===== config.mk =====
export PLATFORM = asap7
export DESIGN_NAME = pword_measure
export DESIGN_NICKNAME = d
export VERILOG_FILES = /design/src/rtl/pword_measure.sv
export SDC_FILE = /design/constraint.sdc
export NUM_CORES = 1
export LEC_CHECK = 0
export BUFFER_PORTS_ARGS = -buffer_cell BUFx2_ASAP7_75t_R
export CAP_MARGIN = 20
export CORE_MARGIN = 3
export CORE_UTILIZATION = 45
export CORNER = BC
export DETAILED_ROUTE_END_ITERATION = 12
export GPL_ROUTABILITY_DRIVEN = 0
export PLACE_DENSITY_LB_ADDON = 0.05
export SYNTH_ARGS = -nofsm -noshare
export SYNTH_HDL_FRONTEND = slang
export SYNTH_SLANG_ARGS = --single-unit
export TNS_END_PERCENT = 5

===== constraint.sdc =====
# times in ps, capacitances in fF
create_clock -name clk -period 430 [get_ports clk]
set_input_delay 86 -clock clk [delete_from_list [all_inputs] [get_ports clk]]
set_output_delay 86 -clock clk [all_outputs]
set_load 2 [all_outputs]

===== src/rtl/pword_measure.sv =====
// pword_measure: phase offset of sig_dut against sig_ref as a DDS phase word, 2^PHASE_BITS per turn
module pword_measure #(
  parameter int CNT_W = 24,
  parameter int PHASE_BITS = 20,
  parameter int TIMEOUT = 16777215
) (
  input  logic        clk,
  input  logic        rst_n,
  input  logic        en,
  input  logic        sig_ref,
  input  logic        sig_dut,
  output logic [23:0] Pword,
  output logic        pword_valid,
  output logic        busy,
  output logic        err_nodut,
  output logic        err_timeout
);
  localparam int DW = $clog2(PHASE_BITS);
  typedef enum logic [2:0] {IDLE, WAIT_REF, MEASURE, DIVIDE, DONE} state_t;
  state_t state, state_nx;
  logic [2:0] ref_s, dut_s;
  logic r_edge, d_edge, closing, timeout, lag_now, q_bit, lag_ok;
  logic [CNT_W-1:0] cnt, lag, period, rem;
  logic [CNT_W:0] rem_sh;
  logic [PHASE_BITS-1:0] quo;
  logic [DW-1:0] div_cnt;
  assign r_edge = ref_s[1] & ~ref_s[2];
  assign d_edge = dut_s[1] & ~dut_s[2];
  assign closing = state == MEASURE && r_edge;
  assign timeout = state == MEASURE && !r_edge && cnt == CNT_W'(TIMEOUT);
  assign lag_now = lag_ok | d_edge;
  assign rem_sh = {rem, 1'b0};
  assign q_bit = rem_sh >= {1'b0, period};
  always_ff @(posedge clk or negedge rst_n)
    if (!rst_n) state <= IDLE;
    else state <= state_nx;
  always_comb begin
    state_nx = state;
    if (!en) state_nx = IDLE;
    else
      case (state)
        IDLE:     state_nx = WAIT_REF;
        WAIT_REF: state_nx = r_edge ? MEASURE : WAIT_REF;
        MEASURE:  state_nx = closing ? (lag_now ? DIVIDE : WAIT_REF) : (timeout ? WAIT_REF : MEASURE);
        DIVIDE:   state_nx = div_cnt == DW'(PHASE_BITS - 1) ? DONE : DIVIDE;
        DONE:     state_nx = WAIT_REF;
        default:  state_nx = IDLE;
      endcase
  end
  always_comb begin
    busy = state != IDLE;
    err_nodut = closing && !lag_now;
    err_timeout = timeout;
  end
  always_ff @(posedge clk or negedge rst_n)
    if (!rst_n) begin
      ref_s <= '0;
      dut_s <= '0;
      Pword <= '0;
      pword_valid <= 1'b0;
      cnt <= '0;
      lag <= '0;
      lag_ok <= 1'b0;
      period <= '0;
      rem <= '0;
      quo <= '0;
      div_cnt <= '0;
    end else begin
      ref_s <= {ref_s[1:0], sig_ref};
      dut_s <= {dut_s[1:0], sig_dut};
      pword_valid <= en && state == DONE;
      if (en && state == DONE) Pword <= 24'(quo);
      if (state == WAIT_REF && r_edge) begin
        cnt <= CNT_W'(1);
        lag <= '0;
        lag_ok <= d_edge;
      end else if (state == MEASURE) begin
        cnt <= cnt + CNT_W'(1);
        if (d_edge && !lag_ok) begin
          lag <= cnt;
          lag_ok <= 1'b1;
        end
      end
      if (closing) begin
        period <= cnt;
        rem <= lag_ok ? lag : '0;
        div_cnt <= '0;
      end else if (state == DIVIDE) begin
        rem <= rem_sh[CNT_W-1:0] - (q_bit ? period : '0);
        quo <= {quo[PHASE_BITS-2:0], q_bit};
        div_cnt <= div_cnt + DW'(1);
      end
    end
endmodule


* Word-level counts from Yosys, hierarchy flattened
Index checks and enable logic that the tools add are counted.
** Storage, ports and cells
- Bits in registers :: 152
- Input port bits :: 5
- Output and inout port bits :: 28
** Operators by class
- Add/sub/neg operators :: 3
- Magnitude comparators :: 1
- Equality and inequality tests :: 6
- Mux-type cells :: 21
- Bitwise logic cells :: 6
- Reductions and logical operators :: 18
** Operators with widths (number)
- $mux 24 :: 9
- $ge 25x24->1 :: 1
- $add 24x1->24 const B :: 1
- $eq 24x24->1 const B :: 1
- $sub 24x24->24 :: 1
- $pmux 3 s4 :: 1
- $mux 5 :: 2
- $mux 2 :: 4
- $logic_and 1x1->1 :: 7
- $eq 3x2->1 const B :: 2
- $mux 3 :: 2
- $reduce_bool 2->1 :: 3
- $add 5x1->5 const B :: 1
- $eq 5x5->1 const B :: 1
- $reduce_and 2->1 :: 2
- $eq 3x1->1 const B :: 1
- $eq 3x3->1 const B :: 1
- $logic_not 1->1 :: 3
- $logic_not 3->1 :: 1
- $mux 1 :: 3
- $not 1->1 :: 3
- $reduce_bool 3->1 :: 1
- $and 1x1->1 :: 2
- $reduce_or 2->1 :: 1
- $or 1x1->1 :: 1

* Longest topological paths before layout
Gate-level depths: netlist of run 1.
- Depth in word-level cells :: 9
- Depth in mapped cells :: 16

* Least setup slack after synthesis of run 1
Ideal clock, no wire load.
- Path type :: register to output
- From :: register state[0]
- To :: output err_timeout
- Arrival :: 330.5 ps
- Data required time :: 344.0 ps
- Setup slack :: 13.5 ps
- Stages on the path, launching flop included :: 11
- Path through :: DFFASRHQNx1 INVx1 OR3x2 OR3x1 OR3x1 OR3x2 OR4x1 OR3x1 OR3x1 OR3x1 NOR3x2
** On the way
- Longest elaborated chain between the ends :: 3
** Ends and longest elaborated chain
- start, declared :: line 20 : state_t state, state_nx;
- start signal, assigned :: line 36 : else state <= state_nx;
- $eq 3x2->1 :: line 30 : assign timeout = state == MEASURE && !r_edge && cnt == CNT_W'(TIMEOUT);
- $logic_and 1x1->1 (2 in series) :: line 30
- end, declared :: line 16 : output logic err_timeout
Every way passes these cells.

* Worst setup path after layout of run 1
- From :: register state[2]
- To :: output err_timeout
The elaborated chain is that of the path after synthesis.

==> summary.md, run 1 <==
| Metric | Value |
|---|---|
| Worst VDD drop | 5.34 mV |
| Area Overhead vs Synth | 11.9% |
| Asr flop ratio synth | 100% |
| Logic gate share of total power | 58.6% |
| Worst-Skew Late Latency | approximately 66 ps |
| DP Cell Count | around 1300 |
| Clk buf depth | 2 |
| Worst Tran Pin Value | slightly below 200 ps |
| Critical Path Source | state[2]$_DFF_PN0_ |
| Chip height | around 24 um |
| Synth Instances | around 1000 |
| Area post-placement | approximately 150 sq um |
| Max Clock Skew | roughly 8 ps |
| DRT Pass-1 Iters | 4 |
| Storage cell area | just under 60 sq um |
| Flop and latch count out of synthesis | around 150 |
| Final Setup Violations | 1 |
| CP Max Fanout | 2 |
| Post-DP HPWL | between 2 and 2.5 mm |
| Reg-to-reg endpoint | rem[13]$_DFFE_PN0P_ |
| Sequential share of power | between 20% and 30% |
| Top post-synthesis cells by area | DFFASRHQNx1 (40%), NAND2x1 (5.7%), OA21x2 (5.6%), XNOR2x2 (4.3%), OA211x2 (3.7%) |
| Leakage power | ~86 nW |
| H-tree levels | 4 |
| Crit-path slowest cell | DFFASRHQNx1 |
| Most numerous cell on the critical path | OR3x1 |
| Reg clk slew, reported paths | 12 ps |
| WS Path Type | register to primary output |
| Largest net degree at the start of global routing | 61 |
| Initial DRC Count | roughly 260 |
| Drt total wl | between 3 and 4 mm |
| Switching part of the total | about two fifths |
| Arr. time, crit path | approximately 350 ps |
| Critical Path Source Type | register |
| Synthesized cell area | roughly 140 sq um |
| Root Buffer | BUFx4 |
| Max-Cap Viols | 0 |
| Predominant post-synthesis flop cell | DFFASRHQNx1 |
| Vias per Instance | 7.52 |
| RSZ-0062 raised after global routing | yes |
| Site Rows | 65 |
| CTS Buf Count | 17 |
| CP Cell Sequence | INVx2 -> OR3x2 -> OR3x1 -> OR3x1 -> OR3x2 -> OR4x1 -> OR3x1 -> OR3x1 -> OR3x2 -> NOR3x2 -> BUFx6f |
| Multi-input gate area | between 70 and 80 sq um |
| Initial Utilization | 45.9% |
| Buffers on Ports | 28 |
| CP bufs+invs | 2 |
| Die area | ~570 sq um |
| Net Switching | around 0.0012 W |
| Final Instance Count excl. Fillers | ~1300 |
| Sequential cell area fraction in the yosys report | around two fifths |
| Ant diodes | 0 |
| I/O pin count | 33 |
| Synth unique cells | 48 |
| Horiz. Die Dim | ~24 um |
| Post-route ant nets | 0 |
| Fin Hold WS | 19.9 ps |
| Status | finished with violations |
| Setup crit end kind | primary output |
| HP Class | input port to register |
| Setup crit end | err_timeout |
| Fin area | roughly 160 sq um |
| Wirelength per Cell | between 2 and 2.5 um |
| Final hold violations | 0 |
| GRT Util Overall | about 6.8% |
| Grt ovf | 0 |
| WP depth | 11 |
| Fmax achieved | around 2300 MHz |
| Dpl ws | 13.7 ps |
| Crit path max-delay family | simple AND/OR/NAND/NOR gates |
| DRC Markers | 0 |
| Slowest stage delay, CP | between 40 and 50 ps |
| Syn avg cell area | 0.143 sq um |
| Critical Path RT | around 340 ps |
| Fin. max-slew vios | 0 |
| PwrDens | approximately 20000 nW/um^2 |
| Clock share of power | 15.8% |
| Fraction of layout cells with a size suffix above 1 | 32.6% |
| Internal | between 0.0015 and 0.002 W |
| Post-CTS Hold Fix Bufs | 0 |
| Max-slew headroom | approximately two fifths |
| Vias in the first global route | roughly 8600 |
| Final period utilization | 101% |
| Routed via count | 10000 |
| CTS tree | done |
| Reg2Reg Setup Slack | around 9.2 ps |
| Sink Count | 152 |
| First-pass GRT wire length | 4.88 mm |
| Yosys warns | 1 |
| Reg2Reg Launch Point | rem[7]$_DFFE_PN0P_ |
| Power Total | roughly 0.0031 W |
| Yosys top cell area share | 40.3% |
| Post-route setup slack | -5.07 ps |
| Nets | roughly 1200 |
| Crit path time final | around 440 ps |
| Synth area leader | DFFASRHQNx1 |
| Reg2Reg Depth | 13 |
| Violated checks | negative setup slack |
| Number of fill cells in the layout | between 1500 and 2000 |
| Core outline area | between 300 and 400 sq um |
[cell type report]
class	count	share of cell area [%]
Multi-Input combinational cell	686	47.2
Sequential cell	152	36.0
Timing Repair Buffer	83	4.48
Tie cell	156	4.26
Clock buffer	23	2.71
Inverter	95	2.61
Tap cell	130	2.37
Clock inverter	6	0.310
[logic make-up (layout without fill, tap and decap cells)]
logic type | after synthesis | count (layout) | synth area share (%)
buffers and inverters | 163 | 207 | 6.84
adder cells (fa/ha/maj) | 4 | 4 | 0.367
flip-flops | 152 | 152 | 40.3
other | 2 | 156 | 0.0611
AND/OR/NAND/NOR | 299 | 299 | 19.0
XOR/XNOR | 63 | 63 | 7.18
AO/OA/AOI/OAI | 320 | 320 | 26.2
[registers in the layout, indices dropped and copies added (netlist names)]
name         count
rem             24
lag_ok           1
quo             20
div_cnt          5
dut_s            3
pword_valid      1
cnt             24
state            3
period          24
lag             24
ref_s            3
Pword           20
[worst min-delay path by stage]
stage / from / end / slack, ps / cells after the start
3_5_place_dp: dut_s[0]$_DFF_PN0_ / dut_s[1]$_DFF_PN0_ / 33 / 1
2_1_floorplan: dut_s[0]$_DFF_PN0_ / dut_s[1]$_DFF_PN0_ / 31 / 1
4_1_cts: sig_ref / ref_s[0]$_DFF_PN0_ / 15 / 1
3_3_place_gp: dut_s[0]$_DFF_PN0_ / dut_s[1]$_DFF_PN0_ / 33 / 1
5_1_grt: sig_ref / ref_s[0]$_DFF_PN0_ / 14 / 1
6_report: sig_ref / ref_s[0]$_DFF_PN0_ / 20 / 1
[cells in the mapped netlist (all sizes together) (2+ instances only)]
cell type  count
BUF           68
DFFASRHQN    152
AND4          12
MAJ            4
OA21          79
OR4            8
AOI22         14
OAI21         24
AO32           9
AND5           2
NOR3           3
OR3           41
XOR2          13
OAI22          3
AO22          17
OA211         45
OR5            3
OA31           5
INV           95
AND2          45
NAND2         94
OA22           3
NAND3          3
AOI211         4
AO221          5
XNOR2         50
AO21          56
OR2           25
AOI21         44
AND3          48
NOR2          15
AO31           7
[layer usage]
| layer | wire, um | vias to the layer above | GRT usage (%) |
|---|---|---|---|
| M7 | 0 | - | 0 |
| M6 | 0 | 0 | 0 |
| M5 | 37 | 0 | 0.992 |
| M4 | 230 | 46 | 1.75 |
| M3 | 1530 | 474 | 13.0 |
| M2 | 1400 | 5823 | 17.2 |
| M1 | - | 3660 | - |
[power by group through the flow]
stage,Sequential (W),Combinational [W],Clock [W]
finish,0.000804,0.00183,0.000493
global placement,0.000812,0.00182,0
detailed placement,0.000814,0.00182,0
CTS,0.000804,0.00183,0.000501
global route,0.000816,0.00190,0.000519
floorplan,0.000775,0.00166,0
[worst register-to-register path, delay by kind of cell, from the launching register on]
| family | cells | stage delay (ps) |
|---|---|---|
| xor+xnor | 2 | 49 |
| flops | 1 | 58 |
| compound gates | 7 | 197 |
| simple gates | 4 | 102 |
[repair_timing]
item	CTS	global route
cloned	0	0
endpoints found under the setup margin	1	4
pin swaps	8	4
setup buffers	9	1
resized for setup	4	1
[placed cells by master (no fill, tap or decap), types with 3 or more instances in the layout]
master	synthesis	layout
AOI22x1	14	14
INVx1	94	93
AO22x1	17	17
OA31x2	5	5
AOI211x1	4	4
OAI21x1	24	24
AO221x1	5	5
NAND3x1	3	3
AND3x1	48	48
OAI22x1	3	3
BUFx3	4	52
DFFASRHQNx1	152	152
NAND2x1	94	94
AO31x2	7	7
AOI21x1	44	44
OR5x1	3	3
TIELOx1	1	4
BUFx6f	7	5
XNOR2x1	12	12
OA211x2	45	45
MAJx2	4	4
AO21x1	53	53
NOR2x1	14	14
AO32x1	9	9
AO21x2	3	3
OA22x2	3	3
XNOR2x2	38	38
AND2x2	45	45
OR4x1	8	8
AND4x1	12	11
INVx3	0	4
TIEHIx1	1	152
OR3x2	2	3
BUFx10	0	16
OR2x2	25	25
XOR2x2	13	13
OA21x2	79	79
OR3x1	39	38
BUFx2	55	28
[through the flow]
step                setup TNS (ps)  util (%)
floorplan                        0         -
global placement                 0      49.5
detailed placement               0      49.5
CTS                          -8.74      51.3
global route                 -16.9      51.3
finish                       -5.07      51.3
(Power assumes the default switching activity.)
==> run 2, diff against run 1 <==
clock period = 470 ps   (was 430 ps; I/O delays follow)
==> summary.md, run 2 (synthesis results as in run 1) <==
| Metric | Value |
|---|---|
| Chip height | 23.8 um (unchanged) |
| DRC Markers | 0 (unchanged) |
| Final Setup Violations | 0 (-1) |
| Post-Route Setup TNS | 0 ps (+5.07 ps) |
| Critical Path RT | 376 ps (+32 ps) |
| DRT Pass-1 Iters | 4 (unchanged) |
| Leading cell types in the layout, fill and taps excluded | DFFASRHQNx1 (152), TIEHIx1 (152), NAND2x1 (94) |
| Fmax achieved | 2200 MHz |
| Initial DRC Count | 270 (+2.3%) |
| Area Overhead vs Synth | 10.4% |
| Leakage power | 83.6 nW (-2.7%) |
| Fin. max-slew vios | 0 (unchanged) |
| Critical Path Source | state[0]$_DFF_PN0_ |
| Final hold violations | 0 (unchanged) |
| Min-delay src | sig_ref |
| Sink Count | 152 (unchanged) |
| Grt ovf | 0 (unchanged) |
| Final Core Density | 50.7% (-0.67 points) |
| Crit-path slowest cell | DFFASRHQNx1 |
| Fraction of layout cells with a size suffix above 1 | 31.1% (-1.5 points) |
| Root Buffer | BUFx4 |
| H-tree levels | 4 (unchanged) |
| Setup crit end kind | primary output |
| I/O pin count | 33 (unchanged) |
| CTS tree | done |
| Core outline area | 312 sq um (unchanged) |
| Worst-Skew Late Latency | 68 ps (about the same) |
| Critical Path Source Type | register |
| Buffers on Ports | 28 (unchanged) |
| Final period utilization | 96.8% |
| Crit path time final | roughly 450 ps |
| Routed via count | 9935 (-0.68%) |
| Max Clock Skew | 8.57 ps (+0.569 ps) |
| Die area | 568 sq um (unchanged) |
| Largest net degree at the start of global routing | 59 (-3.3%) |
| Max-Cap Viols | 0 (unchanged) |
| Reg clk slew, reported paths | 13 ps (about the same) |
| CP Max Fanout | 3 (+1) |
| HP Class | input port to register |
| Post-CTS Hold Fix Bufs | 0 (unchanged) |
| Wirelength per Cell | 2.41 um (about the same) |
| Vias per Instance | 7.60 (+1.1%) |
| CP Cell Sequence | INVx1 -> OR3x2 -> OR3x1 -> OR3x1 -> OR3x2 -> OR4x1 -> OR3x1 -> OR3x1 -> OR3x2 -> NOR3x2 -> BUFx2 |
| GRT Util Overall | 6.75% (-0.063 points) |
| Storage cell area | 57.6 sq um (unchanged) |
| Post-route ant nets | 0 (unchanged) |
| Final Instance Count excl. Fillers | 1307 (-1.8%) |
| Multi-input gate area | 75.6 sq um (about the same) |
| Ant diodes | 0 (unchanged) |
| Worst Tran Pin Value | 184 ps (-8.45 ps) |
| Initial Utilization | 45.9% (unchanged) |
| PwrDens | 18100 nW/um^2 (-7.7%) |
| Clk buf depth | 2 (unchanged) |
| Worst VDD drop | 4.53 mV (-15%) |
| CTS Buf Count | 17 (unchanged) |
| WS Path Type | register to primary output |
| Drt total wl | 3.15 mm (-1.7%) |
| Vias in the first global route | 8577 (-0.72%) |
| Nets | 1170 (-2.2%) |
| Horiz. Die Dim | 23.8 um (unchanged) |
| Max-slew headroom | 42.3% (+2.6 points) |
| Site Rows | 65 (unchanged) |
| Status | completed |
| Reg2Reg Launch Point | rem[22]$_DFFE_PN0P_ |
| Number of fill cells in the layout | 1655 (-3.3%) |
| First-pass GRT wire length | 4.85 mm (-0.63%) |
| Slowest stage delay, CP | 43 ps (-2 ps) |
| Most numerous cell on the critical path | OR3x1 |
| DP Cell Count | 1268 (-1.9%) |
| Arr. time, crit path | 361 ps (+12 ps) |
| Post-DP HPWL | 2.21 mm (-5.2%) |
## run 2: per-stage QoR
stage	area [sq um]	total power [W]	hold slack, ps	setup slack, ps
after global routing	158	0.00295	22.2	-0.108
after CTS	158	0.00286	21.8	3.81
after global placement	152	0.00237	32.6	36.0
after detailed placement	152	0.00237	32.7	32.9
final	158	0.00285	27.0	15.2
after floorplan	150	0.00223	30.8	45.5
## run 2: per-layer routing
metal  vias up  global-route usage (%)  wire [um]
M6           0                       0          0
M4          50                    1.73        231
M7           -                       0          0
M2        5797                    17.4       1400
M1        3612                       -          -
M5           0                    1.29         49
M3         476                    12.4       1460
## run 2: power by group
group / internal, W / total (W) / switching (W)
sequential: 0.000570 / 0.000757 / 0.000187
combinational: 0.000861 / 0.00162 / 0.000755
clock: 0.000276 / 0.000479 / 0.000202
total: 0.00171 / 0.00285 / 0.00114
## run 2: path summary, 6_finish.rpt
check	end	slack, ps	cells past startpoint
worst max-delay path	err_timeout	15	11
worst min-delay path	ref_s[0]$_DFF_PN0_	27	1
worst max register to register	rem[15]$_DFFE_PN0P_	41	13
worst min register to register	dut_s[1]$_DFF_PN0_	31	1
max in group asynchronous	cnt[23]$_DFFE_PN0P_	317	2
min in group asynchronous	rem[7]$_DFFE_PN0P_	53	1
## run 2: area by class of cell
class	count	share of cell area (%)
clock buffers	23	2.84
clock inverters	8	0.452
inverters	95	2.65
multi-input cells	686	47.9
flip-flops and latches	152	36.5
well taps	130	2.40
tie cells	156	4.32
repair buffers	57	2.98
## run 2: repair_timing
action,4_1_cts,5_1_grt
setup endpoints to repair,1,1
pin swaps,4,2
setup buffers,7,1
resized for setup,1,1
## run 2: critical path, delay by kind of cell, from the launching register on
kind	cells	cell delay, ps
and+or+nand+nor	9	221
DFF	1	43
buffers and inverters	2	31
==> run 3, diff against run 2 <==
MAX_ROUTING_LAYER = M5   (was unset)
clock period = 410 ps   (was 470 ps; I/O delays follow)
==> summary.md, run 3 (synthesis results as in run 1) <==
| Metric | Value |
|---|---|
| Status | finished with violations |
| Violated checks | negative setup slack |
| Final hold violations | 0 (unchanged) |
| Routed via count | 9830 (-1.1%) |
| Area Overhead vs Synth | 13.3% |
| Sequential share of power | 24.9% (-1.6 points) |
| Fmax achieved | around 2300 MHz |
| Site Rows | 65 (unchanged) |
| I/O pin count | 33 (unchanged) |
| Drt total wl | 3.15 mm (about the same) |
| Max-slew headroom | 50.9% (+8.5 points) |
| GRT Util Overall | 8.80% (+2.1 points) |
| Final Core Density | 52.0% (+1.3 points) |
| Internal | 0.00201 W (+18%) |
| Post-CTS Hold Fix Bufs | 0 (unchanged) |
| Final Setup Violations | 1 (+1) |
| Logic gate share of total power | 58.6% (+1.9 points) |
| CTS tree | done |
| Core outline area | 312 sq um (unchanged) |
| PwrDens | 20600 nW/um^2 (+14%) |
| Crit path time final | 430 ps |
| Clk buf depth | 2 (unchanged) |
| Nets | 1207 (+3.2%) |
| Worst Tran Pin Value | 157 ps (-27.3 ps) |
| H-tree levels | 4 (unchanged) |
| Vias in the first global route | 8888 (+3.6%) |
| Switching part of the total | 39.9% (-0.17 points) |
| HP Class | input port to register |
| Vias per Instance | 7.31 (-3.9%) |
| DR top layer | M5 |
| Grt ovf | 0 (unchanged) |
| Arr. time, crit path | 348 ps (-13 ps) |
| Wirelength per Cell | 2.34 um (-2.8%) |
| Ant diodes | 0 (unchanged) |
| Buffers on Ports | 28 (unchanged) |
| Worst-Skew Late Latency | 66 ps (about the same) |
| Final period utilization | 105% |
| Horiz. Die Dim | 23.8 um (unchanged) |
| CTS Buf Count | 17 (unchanged) |
| Critical Path RT | 328 ps (-48 ps) |
| Initial Utilization | 45.9% (unchanged) |
| Post-route setup slack | -20.2 ps (-35.4 ps) |
| Leakage power | 87.7 nW (+5.0%) |
| WL M2 | 1.40 mm (-0.14%) |
| Final Instance Count excl. Fillers | 1345 (+2.9%) |
| DRC Markers | 0 (unchanged) |
| Largest net degree at the start of global routing | 67 (+14%) |
| Chip height | 23.8 um (unchanged) |
| WL M3 | 1.50 mm (+2.7%) |
| RSZ-0062 raised after global routing | yes |
| Die area | 568 sq um (unchanged) |
| Max Clock Skew | 6.70 ps (-1.86 ps) |
| Initial DRC Count | 215 (-20%) |
| Max-Cap Viols | 0 (unchanged) |
| Root Buffer | BUFx4 |
| Fin. max-slew vios | 0 (unchanged) |
| Critical Path Source Type | register |
| WS Path Type | register to primary output |
| DP Cell Count | 1303 (+2.8%) |
| First-pass GRT wire length | 4.91 mm (+1.3%) |
| Setup crit end kind | primary output |
| DRT Pass-1 Iters | 4 (unchanged) |
| M4 routed WL | 205 um (-11%) |
| Net Switching | 0.00134 W (+17%) |
| Fraction of layout cells with a size suffix above 1 | 33.3% (+2.2 points) |
| CP Max Fanout | 2 (-1) |
| Worst VDD drop | 5.99 mV (+32%) |
| Post-route ant nets | 0 (unchanged) |
| Reg clk slew, reported paths | 15 ps (+2 ps) |
| Clock share of power | 16.6% (-0.2 points) |
| Leading cell types in the layout, fill and taps excluded | DFFASRHQNx1 (152), TIEHIx1 (152), NAND2x1 (94) |
| Sink Count | 152 (unchanged) |
| Post-DP HPWL | 2.30 mm (+4.1%) |
-- run 3: critical path: stages (launching register included) --
cell	delay [ps]
DFFASRHQNx1	46
INVx2	7
OR3x2	26
OR3x1	22
OR3x1	24
OR3x2	25
OR4x1	30
OR3x1	24
OR3x1	23
OR3x2	29
NOR3x2	12
BUFx6f	15
-- run 3: power by group through the flow --
stage	combinational, W	sequential (W)	clock (W)
2_1_floorplan	0.00174	0.000813	0
3_3_place_gp	0.00194	0.000842	0
3_5_place_dp	0.00194	0.000843	0
4_1_cts	0.00195	0.000833	0.000560
5_1_grt	0.00203	0.000845	0.000579
6_report	0.00196	0.000831	0.000554
-- run 3: cell type report --
type / count / area [sq um]
sequential: 152 / 57.6
fill: 1763 / 150
timing repair buffer: 94 / 8.54
multi-input combinational: 686 / 75.6
clock buffer: 22 / 4.32
inverter: 95 / 4.18
tie: 156 / 6.82
clock inverter: 10 / 1.18
tap: 130 / 3.79
-- run 3: path summary, 6_finish.rpt --
path,startpoint,to,slack (ps),cells past startpoint
max,state[2]$_DFF_PN0_,err_timeout,-20,11
min in group asynchronous,rst_n,rem[7]$_DFFE_PN0P_,18,1
max in group asynchronous,rst_n,div_cnt[1]$_DFFE_PN0P_,315,2
min reg2reg,dut_s[0]$_DFF_PN0_,dut_s[1]$_DFF_PN0_,31,1
min,sig_ref,ref_s[0]$_DFF_PN0_,13,1
max reg2reg,period[8]$_DFFE_PN0P_,rem[13]$_DFFE_PN0P_,12,14
-- run 3: timing repair --
action,CTS,global route
gates resized for setup,3,0
setup buffers,7,2
hold endpoints to repair,0,0
pin swaps,6,6
cloned,0,0
setup endpoints to repair,1,1
-- run 3: per-stage QoR --
stage	total power, W	cell area [sq um]	hold slack (ps)	setup TNS, ps	worst slack (ps)
after global routing	0.00345	162	8.61	-33.9	-33.9
final	0.00334	162	13.1	-20.2	-20.2
after CTS	0.00334	162	10.7	-25.2	-25.2
after global placement	0.00278	155	31.2	0	17.5
after detailed placement	0.00279	155	31.5	0	15.2
after floorplan	0.00256	150	30.8	0	0.0331
-- run 3: per-layer routing --
layer / GRT usage [%] / up-vias
M7: - / -
M6: - / 0
M5: 1.01 / 0
M4: 1.66 / 39
M3: 13.0 / 363
M2: 17.1 / 5740
M1: - / 3688
